===== src/rtl/motor_ctrl_pkg.sv =====
// Shared types and helpers for the motor speed sequencer.
// Holds the FSM state enum, level widths and level decode helpers.
package motor_ctrl_pkg;

  localparam int LEVEL_W   = 4;
  localparam int MAX_LEVEL = 8;
  localparam int PSW_W     = 3;
  localparam int CNT_W     = 8;

  typedef enum logic [2:0] {
    S_IDLE,
    S_RAMP_UP,
    S_RAMP_DOWN,
    S_HOLD,
    S_ESTOP,
    S_COOLDOWN
  } motor_seq_state_t;

  // Level 0 is "off"; levels 1..8 map onto driver selects 0..7.
  function automatic logic [PSW_W-1:0] level_to_psw(
    input logic [LEVEL_W-1:0] level
  );
    if (level == '0)
      return '0;
    return PSW_W'(level - LEVEL_W'(1));
  endfunction

  // Requests above the top level clamp to the top level.
  function automatic logic [LEVEL_W-1:0] sat_level(
    input logic [LEVEL_W-1:0] speed
  );
    if (speed > LEVEL_W'(MAX_LEVEL))
      return LEVEL_W'(MAX_LEVEL);
    return speed;
  endfunction

endpackage


===== src/rtl/period_tick_counter.sv =====
// Counts PWM period ticks and flags the tick that completes a terminal count.
// Ports: clk, rst (sync, high), clear, tick in; done out (combinational).
module period_tick_counter
  import motor_ctrl_pkg::*;
#(
  parameter int unsigned TERM = 4
) (
  input  logic clk,
  input  logic rst,
  input  logic clear,
  input  logic tick,
  output logic done
);

  localparam logic [CNT_W-1:0] LAST = CNT_W'(TERM - 1);

  logic [CNT_W-1:0] count;

  assign done = tick && (count == LAST);

  always_ff @(posedge clk) begin
    if (rst || clear)
      count <= '0;
    else if (done)
      count <= '0;
    else if (tick)
      count <= count + CNT_W'(1);
  end

endmodule


===== src/rtl/motor_speed_sequencer.sv =====
// Soft-start/soft-stop ramp controller for the PWM motor driver.
// Ports: clk, rst, period_tick, req_valid/req_speed/req_ready, estop in;
// psw, motor_en, at_target, busy out (registered), req_ready from state.
module motor_speed_sequencer
  import motor_ctrl_pkg::*;
#(
  parameter int unsigned STEP_PERIODS = 4,
  parameter int unsigned ESTOP_HOLD   = 16
) (
  input  logic               clk,
  input  logic               rst,
  input  logic               period_tick,
  input  logic               req_valid,
  input  logic [LEVEL_W-1:0] req_speed,
  output logic               req_ready,
  input  logic               estop,
  output logic [PSW_W-1:0]   psw,
  output logic               motor_en,
  output logic               at_target,
  output logic               busy
);

  motor_seq_state_t state;
  motor_seq_state_t state_n;

  logic [LEVEL_W-1:0] level;
  logic [LEVEL_W-1:0] level_n;
  logic [LEVEL_W-1:0] target;
  logic [LEVEL_W-1:0] target_n;

  logic accept;
  logic ramping;
  logic going_up;
  logic step_done;
  logic hold_tick;
  logic hold_clear;
  logic hold_done;

  assign req_ready = (state != S_ESTOP) &&
                     (state != S_COOLDOWN);

  // Estop wins over a request presented in the same cycle.
  assign accept = req_valid && req_ready && !estop;

  // Step pacing only runs while a ramp still has distance to cover;
  // a retarget keeps the partial count.
  assign ramping = ((state == S_RAMP_UP) ||
                    (state == S_RAMP_DOWN)) &&
                   (level != target) && !estop;

  assign going_up = (target > level);

  assign hold_tick  = period_tick && !estop &&
                      (state == S_COOLDOWN);
  assign hold_clear = estop || (state != S_COOLDOWN);

  period_tick_counter #(
    .TERM (STEP_PERIODS)
  ) u_step_cnt (
    .clk   (clk),
    .rst   (rst),
    .clear (!ramping),
    .tick  (period_tick && ramping),
    .done  (step_done)
  );

  period_tick_counter #(
    .TERM (ESTOP_HOLD)
  ) u_hold_cnt (
    .clk   (clk),
    .rst   (rst),
    .clear (hold_clear),
    .tick  (hold_tick),
    .done  (hold_done)
  );

  always_comb begin
    state_n  = state;
    level_n  = level;
    target_n = target;
    if (estop) begin
      state_n  = S_ESTOP;
      level_n  = '0;
      target_n = '0;
    end else begin
      if (accept)
        target_n = sat_level(req_speed);
      unique case (state)
        S_IDLE, S_HOLD: begin
          if (target > level)
            state_n = S_RAMP_UP;
          else if (target < level)
            state_n = S_RAMP_DOWN;
          else if (level == '0)
            state_n = S_IDLE;
        end
        S_RAMP_UP, S_RAMP_DOWN: begin
          if (level == target) begin
            state_n = S_HOLD;
          end else begin
            // Direction follows the registered target, so a
            // step on the accept cycle still heads for the old one.
            state_n = going_up ? S_RAMP_UP : S_RAMP_DOWN;
            if (step_done) begin
              if (going_up) begin
                if (level != LEVEL_W'(MAX_LEVEL))
                  level_n = level + LEVEL_W'(1);
              end else begin
                if (level != '0)
                  level_n = level - LEVEL_W'(1);
              end
            end
          end
        end
        S_ESTOP: begin
          state_n = S_COOLDOWN;
        end
        S_COOLDOWN: begin
          if (hold_done)
            state_n = S_IDLE;
        end
        default: begin
          state_n = S_IDLE;
        end
      endcase
    end
  end

  always_ff @(posedge clk) begin
    if (rst) begin
      state     <= S_IDLE;
      level     <= '0;
      target    <= '0;
      psw       <= '0;
      motor_en  <= 1'b0;
      at_target <= 1'b1;
      busy      <= 1'b0;
    end else begin
      state     <= state_n;
      level     <= level_n;
      target    <= target_n;
      psw       <= level_to_psw(level_n);
      motor_en  <= (level_n != '0);
      at_target <= (level_n == target_n) &&
                   (state_n != S_ESTOP) &&
                   (state_n != S_COOLDOWN);
      busy      <= (state_n == S_RAMP_UP) ||
                   (state_n == S_RAMP_DOWN);
    end
  end

endmodule

===== config.mk =====
export PLATFORM = ihp-sg13g2
export DESIGN_NAME = motor_speed_sequencer
export DESIGN_NICKNAME = d
export VERILOG_FILES = /design/src/rtl/motor_ctrl_pkg.sv /design/src/rtl/period_tick_counter.sv /design/src/rtl/motor_speed_sequencer.sv
export SDC_FILE = /design/constraint.sdc
export NUM_CORES = 1
export LEC_CHECK = 0
export CAP_MARGIN = 5
export CORE_ASPECT_RATIO = 1.1
export CORE_MARGIN = 17
export CORE_UTILIZATION = 55
export CTS_CLUSTER_DIAMETER = 50
export CTS_CLUSTER_SIZE = 6
export DETAILED_ROUTE_END_ITERATION = 16
export DONT_BUFFER_PORTS = 1
export GPL_TIMING_DRIVEN = 1
export PLACE_DENSITY = 0.77
export SLEW_MARGIN = 20
export SYNTH_ARGS = -nofsm -noshare
export SYNTH_HDL_FRONTEND = slang
export SYNTH_SLANG_ARGS = --single-unit
export TNS_END_PERCENT = 20

===== constraint.sdc =====
create_clock -name clk -period 3.3 [get_ports clk]
set_clock_uncertainty 0.15 [all_clocks]
set_input_delay 0 -clock clk [delete_from_list [all_inputs] [get_ports clk]]
set_output_delay 0 -clock clk [all_outputs]
set_load 0.005 [all_outputs]

==> results of run 1 <==
==> worst max path at each step <==
stage,endpoint,from
2_1_floorplan,at_target$_SDFF_PP1_,level[2]$_SDFF_PP0_
3_3_place_gp,at_target$_SDFF_PP1_,level[2]$_SDFF_PP0_
3_5_place_dp,at_target$_SDFF_PP1_,level[2]$_SDFF_PP0_
4_1_cts,at_target$_SDFF_PP1_,level[2]$_SDFF_PP0_
5_1_grt,at_target$_SDFF_PP1_,level[2]$_SDFF_PP0_
6_report,at_target$_SDFF_PP1_,level[2]$_SDFF_PP0_
==> registers in the layout, summed over array words and instances, names as in the netlist <==
register          count
u_hold_cnt.count      8
motor_en              1
psw                   3
at_target             1
u_step_cnt.count      8
level                 4
busy                  1
target                4
state                 3
==> layout make-up <==
cell class                 instances  area [um2]
multi-input combinational        166        1720
fill                             300        1970
clock inverter                     7        38.1
inverter                          13        70.8
clock buffer                       9         131
sequential                        33        1620
timing repair buffer              15         200
tie                               33         240
==> cells in the final DEF, fill, tap and decap left out <==
cell	n
dfrbpq_1	33
tiehi	33
nor2_1	30
inv_1	20
nand2_1	17
xor2_1	14
a21oi_1	14
xnor2_1	11
o21ai_1	10
dlygate4sd3_1	10
nor3_1	9
buf_4	9
and2_1	8
nand3_1	7
nand4_1	6
mux2_1	6
nor2b_1	5
buf_1	5
a21o_1	4
nand2b_1	4
a22oi_1	4
a221oi_1	4
or3_1	3
nand3b_1	2
nor4_1	2
or2_1	2
nor4_2	1
or4_1	1
nor3_2	1
and4_1	1
==> routing by layer <==
layer / wire [um] / vias to the layer above
Metal5: 0 / -
Metal4: 125 / 0
Metal3: 2230 / 23
Metal2: 2840 / 651
Metal1: - / 854
==> what timing repair did <==
item	4_1_cts	5_1_grt
hold buffers	10	0
endpoints found under the setup margin	0	0
setup buffers	0	0
resized for setup	0	0
endpoints found under the hold margin	25	0
==> cells by family (layout without fill, tap and decap cells) <==
| logic type | count (synthesis) | after routing |
|---|---|---|
| simple gates | 99 | 99 |
| buf+inv | 20 | 44 |
| compound gates | 36 | 36 |
| mux | 6 | 6 |
| flops | 33 | 33 |
| other cells | 1 | 33 |
| xor+xnor | 25 | 25 |
==> power by group through the flow <==
stage,clock network (mW),logic [mW],registers (mW)
after floorplan,0,0.0243,0.553
after global placement,0,0.0294,0.553
after detailed placement,0,0.0292,0.553
after CTS,0.207,0.0382,0.547
after global routing,0.229,0.0434,0.547
final,0.200,0.0388,0.547
==> per-stage QoR <==
stage | instances | utilization [%] | hold WS (ns) | power [mW]
2_1_floorplan | 252 | - | -0.0973 | 0.577
3_3_place_gp | 250 | 61.5 | -0.0913 | 0.583
3_5_place_dp | 250 | 61.5 | -0.0905 | 0.583
4_1_cts | 276 | 67.1 | 0.127 | 0.792
5_1_grt | 276 | 67.1 | 0.115 | 0.819
6_report | 276 | 67.1 | 0.132 | 0.786
==> critical path: cells and delay by family (launching register included) <==
kind                      cells  cell delay (ns)
and+or+nand+nor               2             0.21
AOI/OAI and AO/OA             4             0.77
xor gates and xnor gates      2             0.36
DFF                           1             0.23
buffers and inverters         2             0.57
==> metrics.txt, run 1 <==
n_diodes=0; clk buf depth=2; crit-path cells=buf_1 > xor2_1 > nor2_1 > a22oi_1 > a21oi_1 > o21ai_1 > xor2_1 > nand4_1 > dlygate4sd3_1 > o21ai_1; WP data arrival=2.36 ns; cell count after synthesis=220; Slew headroom=85.4%; vias in the first global route=approximately 1600; Slew @ Worst Pin=0.367 ns; DIE HEIGHT=118 um; Metal2 Usage GRT=17.0%; Synth cell types=31; Compound-Gate Fraction of Synth Area=10.6%; CTS Buf Count=9; htree depth=3; Mapped Area=3490 um2; Clock transition at path regs=0.04 ns; static leakage=140 nW; Skew-Pair Late Insertion Delay=~0.22 ns; Critical Path Max Stage Delay=around 0.40 ns; fraction of layout cells with a size suffix above 1=3.99%; final setup fails=0; Ports=16; ys flop type=dfrbpq_1; pwr dens=196 nW/um2; nets=between 200 and 300; Max VDD drop=1.55 mV; R2R cell count=10; Synth area leader=dfrbpq_1; ranking of synthesized cells by area=dfrbpq_1, nor2_1, xor2_1, xnor2_1, a21oi_1; Final period util=approximately 73%; total number of vias=between 1500 and 2000; Simple-Gate Fraction of Synth Area=25.1%; Worst setup SP type=register; dpl cell area=3680 um2; crit path kind=reg2reg; critical path's slowest cell=dlygate4sd3_1; Max-Cap Viols=0; total track usage=6.22%; Die Width=110 um; clock sinks=33; Layout area overhead=15.0%; total grt overflow=0; Switching Fraction=15.1%; DRT iter0 DRCs=roughly 130; Worst Hold Class=in2reg; Hold Path End=motor_en$_SDFF_PP0_; Final Instance Area=4010 um2; DR pass1 iterations=4; WL/cell=18.8 um; pre-CTS setup slack=about 1.3 ns; Well Taps=0; Core Area=5980 um2; pins over their slew limit=0; largest net degree at the start of global routing=9; first-pass GRT wire length=about 9 mm; run status=finished clean; Seq cells post-synth=33; RD Place Congestion=0.458; combinational family with the most area after synthesis=simple AND/OR/NAND/NOR gates; HP Start=rst; Tmin final=approximately 2.4 ns; Worst Path Required=3.24 ns; worst-path maximum fanout=8; CP endpoint kind=register; Max Fclk=413 MHz; Int Power=0.667 mW; most used standard cell by instance count after synthesis=dfrbpq_1; multiplexer share of the synthesized area=3.12%; gr busiest metal=Metal2; number of port buffers=0; initial cell density of the core=around three fifths; Worst R2R Setup Slack=0.88 ns; DRC viols=0; post-synth top area share=46.3%; Seq pwr share=slightly below 70%; row count=21; Detailed Place HPWL=4.02 mm; hold path depth=2; RR Startpoint=level[2]$_SDFF_PP0_; unrepaired setup endpoints after global routing=no; clock power share=25.5%; die area=approximately 13000 um2; worst setup slack after layout=0.876 ns; sequential-to-total area share from yosys stat=about 46%; Metal3 GRT Util=8.97%; WL final=roughly 5.2 mm; pins over their fanout limit=0; P_sw=roughly 0.12 mW; Final ANT Viol Nets=0; Avg Cell Area, Syn=around 16 um2; Metal4 usage=0%; worst reg2reg endpoint=at_target$_SDFF_PP1_; TritonCTS clock tree=built; Fin. Hold Viols=0; Post-synth top cells=dfrbpq_1, nor2_1, nand2_1, a21oi_1, xor2_1; Comb pwr share=a little under 5%; XOR/XNOR share of the synthesized area=roughly 10%; Setup TNS Final=0 ns; vias per inst=5.54; root buf cell=buf_4; YS warnings=1; initial antenna violation count=0
(Power assumes the default switching activity.)
==> run 2: changes to the inputs <==
==> constraint.sdc (replaced) <==
create_clock -name clk -period 2.51 [get_ports clk]
set_clock_uncertainty 0.15 [all_clocks]
set_input_delay 0 -clock clk [delete_from_list [all_inputs] [get_ports clk]]
set_output_delay 0 -clock clk [all_outputs]
set_load 0.005 [all_outputs]
==> run 2 against run 1 <==
  * Sequential power is 31% higher
  * Critical path depth down 1
  * Largest cell class unchanged
  * Hold slack better by 0.031 ns
  * Clock power rose by 32%
  * Register-to-register slack worse by 0.66 ns
  * Setup slack got worse by 0.66 ns
  * Non-clock buffer count up 5
  * Die area stayed put
  * Power up 32%
  * Count of clock-buffer cells in the layout is the same
==> metrics.txt, run 2 (same netlist as run 1, synthesis figures left out) <==
Worst R2R Setup Slack=0.22 ns; worst reg2reg endpoint=at_target$_SDFF_PP1_; Detailed Place HPWL=between 4 and 5 mm; Fin. Hold Viols=0; Worst setup SP type=register; WL final=approximately 5.4 mm; fraction of layout cells with a size suffix above 1=3.91%; Worst Path Required=approximately 2.5 ns; Cells after DPL=250; clock sinks=33; commonest cells after routing, fill and taps aside=dfrbpq_1, tiehi, nor2_1; Setup TNS Final=0 ns; Fill cells=304; final setup fails=0; TritonCTS clock tree=built; DRT iter0 DRCs=74; total number of vias=1590; worst-path maximum fanout=8; nets=285; clock power share=25.4%; htree depth=3; Slew headroom=87.5%; Core Area=between 5000 and 6000 um2; static leakage=approximately 140 nW; Slew @ Worst Pin=0.313 ns; DIE HEIGHT=118 um; run status=finished clean; R2R cell count=9; WL/cell=19.1 um; total track usage=6.24%; clk buf depth=2; initial antenna violation count=0; initial cell density of the core=58.4%; first-pass GRT wire length=8.91 mm; n_diodes=0; total grt overflow=0; Well Taps=0; number of port buffers=0; Int Power=about 0.88 mW; largest net degree at the start of global routing=9; Final period util=91.3%; Die Width=110 um; P_sw=about 0.16 mW; cts repair resizes=0; unrepaired setup endpoints after global routing=no; Final ANT Viol Nets=0; HP Start=rst; Switching Fraction=15.3%; Skew-Pair Late Insertion Delay=approximately 0.22 ns; Tmin final=2.29 ns; Max VDD drop=1.29 mV; root buf cell=buf_4; RD Place Congestion=about 0.47; pwr dens=256 nW/um2; row count=21; die area=around 13000 um2; vias per inst=5.66; Worst Hold Class=in2reg; hold path depth=2; Max Fclk=around 440 MHz; Seq pwr share=69.4%; CTS Buf Count=9; Largest regs=u_hold_cnt.count (8), u_step_cnt.count (8); vias in the first global route=between 1500 and 2000; Comb pwr share=under 10%; Post-Layout Cell Count=281; Clock transition at path regs=around 0.04 ns; pins over their slew limit=0; Hold Path End=psw[0]$_SDFF_PP0_; Ports=16; pins over their fanout limit=0; WP data arrival=2.24 ns; CP endpoint kind=register; crit path kind=reg2reg; Layout area overhead=16.0%; RR Startpoint=level[3]$_SDFF_PP0_; Max-Cap Viols=0; DR pass1 iterations=4; DRC viols=0
## run 2: critical path, stage by stage, from the launching register on
cell and delay (ns):
dfrbpq_1 0.29, xor2_1 0.19, nor4_2 0.10, nor3_2 0.23, mux2_1 0.22, o21ai_1 0.23, xor2_1 0.17, nand4_1 0.12
o21ai_1 0.09, dlygate4sd3_1 0.37
## run 2: area by class of cell
| class | count | area [um2] | area share, % |
|---|---|---|---|
| Clock buffer | 9 | 131 | 3.23 |
| Clock inverter | 7 | 38.1 | 0.941 |
| Inverter | 13 | 70.8 | 1.75 |
| Multi-Input combinational cell | 166 | 1720 | 42.4 |
| Sequential cell | 33 | 1620 | 39.9 |
| Tie cell | 33 | 240 | 5.91 |
| Timing Repair Buffer | 20 | 236 | 5.82 |
## run 2: how the worst max path moves through the flow
stage | start | endpoint | slack [ns] | cells past startpoint
after CTS | level[0]$_SDFF_PP0_ | at_target$_SDFF_PP1_ | 0.18 | 10
after floorplan | level[2]$_SDFF_PP0_ | at_target$_SDFF_PP1_ | 0.88 | 9
after global placement | level[0]$_SDFF_PP0_ | at_target$_SDFF_PP1_ | 0.59 | 9
after global routing | level[3]$_SDFF_PP0_ | at_target$_SDFF_PP1_ | 0.06 | 9
final | level[3]$_SDFF_PP0_ | at_target$_SDFF_PP1_ | 0.22 | 9
after detailed placement | level[0]$_SDFF_PP0_ | at_target$_SDFF_PP1_ | 0.57 | 9
## run 2: metrics by stage
step | cell area (um2) | power [mW] | setup slack, ns | util, % | hold slack, ns
2_1_floorplan | 3720 | 0.758 | 0.879 | - | -0.0973
3_3_place_gp | 3680 | 0.766 | 0.590 | 61.5 | -0.0900
3_5_place_dp | 3680 | 0.766 | 0.566 | 61.5 | -0.0938
4_1_cts | 4010 | 1.04 | 0.178 | 67.1 | 0.156
5_1_grt | 4050 | 1.08 | 0.0633 | 67.7 | 0.164
6_report | 4050 | 1.04 | 0.219 | 67.7 | 0.163
## run 2: repair_timing
| action | CTS | global route |
|---|---|---|
| endpoints found under the setup margin | 0 | 1 |
| setup buffers | 0 | 5 |
| endpoints found under the hold margin | 25 | 0 |
| hold buffers | 10 | 0 |
## run 2: power by group through the flow
stage          combinational [mW]  clock, mW  sequential, mW
2_1_floorplan              0.0320          0           0.727
3_3_place_gp               0.0385          0           0.728
3_5_place_dp               0.0387          0           0.728
4_1_cts                    0.0506      0.274           0.719
5_1_grt                    0.0594      0.300           0.719
6_report                   0.0537      0.264           0.719
## run 2: per-layer routing
layer	vias up	wire length, um	track usage [%]
Metal1	861	-	-
Metal2	686	2810	16.2
Metal3	43	2360	9.55
Metal4	0	192	0.112
Metal5	-	0	0
==> run 3: changes to the inputs <==
--- a/config.mk
+++ b/config.mk
@@ -8,13 +8,13 @@
 export CAP_MARGIN = 5
 export CORE_ASPECT_RATIO = 1.1
 export CORE_MARGIN = 17
-export CORE_UTILIZATION = 55
+export CORE_UTILIZATION = 60
 export CTS_CLUSTER_DIAMETER = 50
 export CTS_CLUSTER_SIZE = 6
 export DETAILED_ROUTE_END_ITERATION = 16
 export DONT_BUFFER_PORTS = 1
 export GPL_TIMING_DRIVEN = 1
-export PLACE_DENSITY = 0.77
+export PLACE_DENSITY = 0.83
 export SLEW_MARGIN = 20
 export SYNTH_ARGS = -nofsm -noshare
 export SYNTH_HDL_FRONTEND = slang
==> run 3 against run 2 <==
  * Register-to-register slack got worse by 0.04 ns
  * Core utilization rose by 6.6 points
  * First-iteration DRC count rose by 110%
  * Combinational power barely moved
  * Sequential share of layout area barely moved
  * Final cell count fell by 1.1%
  * Global-route usage rose by 0.74 points
  * Critical path type unchanged
==> metrics.txt, run 3 (same netlist as run 1, synthesis figures left out) <==
row count=20; Max Fclk=428 MHz; clock sinks=33; htree depth=3; Slew headroom=84.6%; first-pass GRT wire length=9.32 mm; Critical Path Max Stage Delay=0.40 ns; fin util=between 70% and 80%; CP endpoint kind=register; vias per inst=~5.7; critical path's slowest cell=dlygate4sd3_1; Fin. Hold Viols=0; postcts setup bufs=0; Core Area=5440 um2; total number of vias=1594; DR pass1 iterations=4; pins over their slew limit=0; DIE HEIGHT=114 um; CTS Buf Count=9; Well Taps=0; Final Instance Area=4050 um2; n_diodes=0; worst path bufs/invs=1; total grt overflow=0; static leakage=99.8 nW; Worst R2R Setup Slack=0.17 ns; die area=12200 um2; dpl cell area=3680 um2; Layout area overhead=15.9%; Worst Path Required=2.45 ns; fraction of layout cells with a size suffix above 1=approximately 4%; Largest regs=u_hold_cnt.count (8), u_step_cnt.count (8); crit path kind=reg2reg; Die Width=107 um; run status=finished clean; Final ANT Viol Nets=0; cts repair resizes=0; Worst Hold Class=in2reg; worst-path maximum fanout=8; WL final=5.49 mm; CTS Hold Bufs=12; crit-path cells=xor2_1 > nor2_1 > a22oi_1 > a21oi_1 > o21ai_1 > xor2_1 > nand4_1 > dlygate4sd3_1 > o21ai_1; final setup fails=0; commonest cells after routing, fill and taps aside=dfrbpq_1, tiehi, nor2_1; pins over their fanout limit=0; WP data arrival=approximately 2.3 ns; Post-Layout Cell Count=278; root buf cell=buf_4; Final period util=93.1%; Setup TNS Final=0 ns; RD Place Congestion=0.458; Fill cells=274; pwr dens=around 260 nW/um2; Max VDD drop=2.73 mV; Top Family by Delay on Critical Path=compound AO/OA/AOI/OAI gates; DRC viols=0; clk buf depth=2; TritonCTS clock tree=built; total track usage=6.98%; initial antenna violation count=0; DRT iter0 DRCs=158; Tmin final=around 2.3 ns; Ports=16; Final Total Pwr=1.04 mW; nets=282; Max-Cap Viols=0; Slew @ Worst Pin=0.386 ns; initial cell density of the core=64.1%; Clock transition at path regs=0.04 ns; WL/cell=19.7 um; Detailed Place HPWL=4.19 mm; unrepaired setup endpoints after global routing=no; vias in the first global route=1598; Cells after DPL=250; Worst setup SP type=register; number of port buffers=0; Skew-Pair Late Insertion Delay=0.22 ns; largest net degree at the start of global routing=9
run 3: cell types whose count changed in the layout (fill, tap and decap cells not counted), sizes merged:
cell,delta
dlygate4sd3,+2
buf,-5
run 3: metal layers:
metal | global-route usage [%] | wire length [um] | vias up
Metal5 | 0 | 0 | -
Metal4 | 0 | 175 | 0
Metal3 | 10.1 | 2270 | 36
Metal2 | 18.9 | 3040 | 699
Metal1 | - | - | 859
run 3: cell type report:
class,instances,area (um2),area share [%]
Sequential cell,33,1620,40.0
Timing Repair Buffer,17,232,5.74
Clock buffer,9,131,3.23
Multi-Input combinational cell,166,1720,42.5
Inverter,13,70.8,1.75
Tie cell,33,240,5.92
Clock inverter,7,38.1,0.942
run 3: metrics by stage:
| step | hold WS [ns] | setup slack [ns] |
|---|---|---|
| after global placement | -0.0906 | 0.659 |
| final | 0.141 | 0.174 |
| after CTS | 0.131 | 0.221 |
| after floorplan | -0.0973 | 0.879 |
| after global routing | 0.140 | 0.0191 |
| after detailed placement | -0.0931 | 0.610 |
run 3: where the power goes:
part           switching [mW]  internal [mW]
logic                  0.0302         0.0232
clock network           0.127          0.140
registers             0.00370          0.716
total                   0.161          0.878
run 3: worst paths after layout:
| kind | startpoint | end | cells past startpoint |
|---|---|---|---|
| max | level[3]$_SDFF_PP0_ | at_target$_SDFF_PP1_ | 9 |
| min | rst | psw[0]$_SDFF_PP0_ | 2 |
| max reg2reg | level[3]$_SDFF_PP0_ | at_target$_SDFF_PP1_ | 9 |
| min reg2reg | u_step_cnt.count[0]$_SDFFE_PP0P_ | u_step_cnt.count[0]$_SDFFE_PP0P_ | 2 |
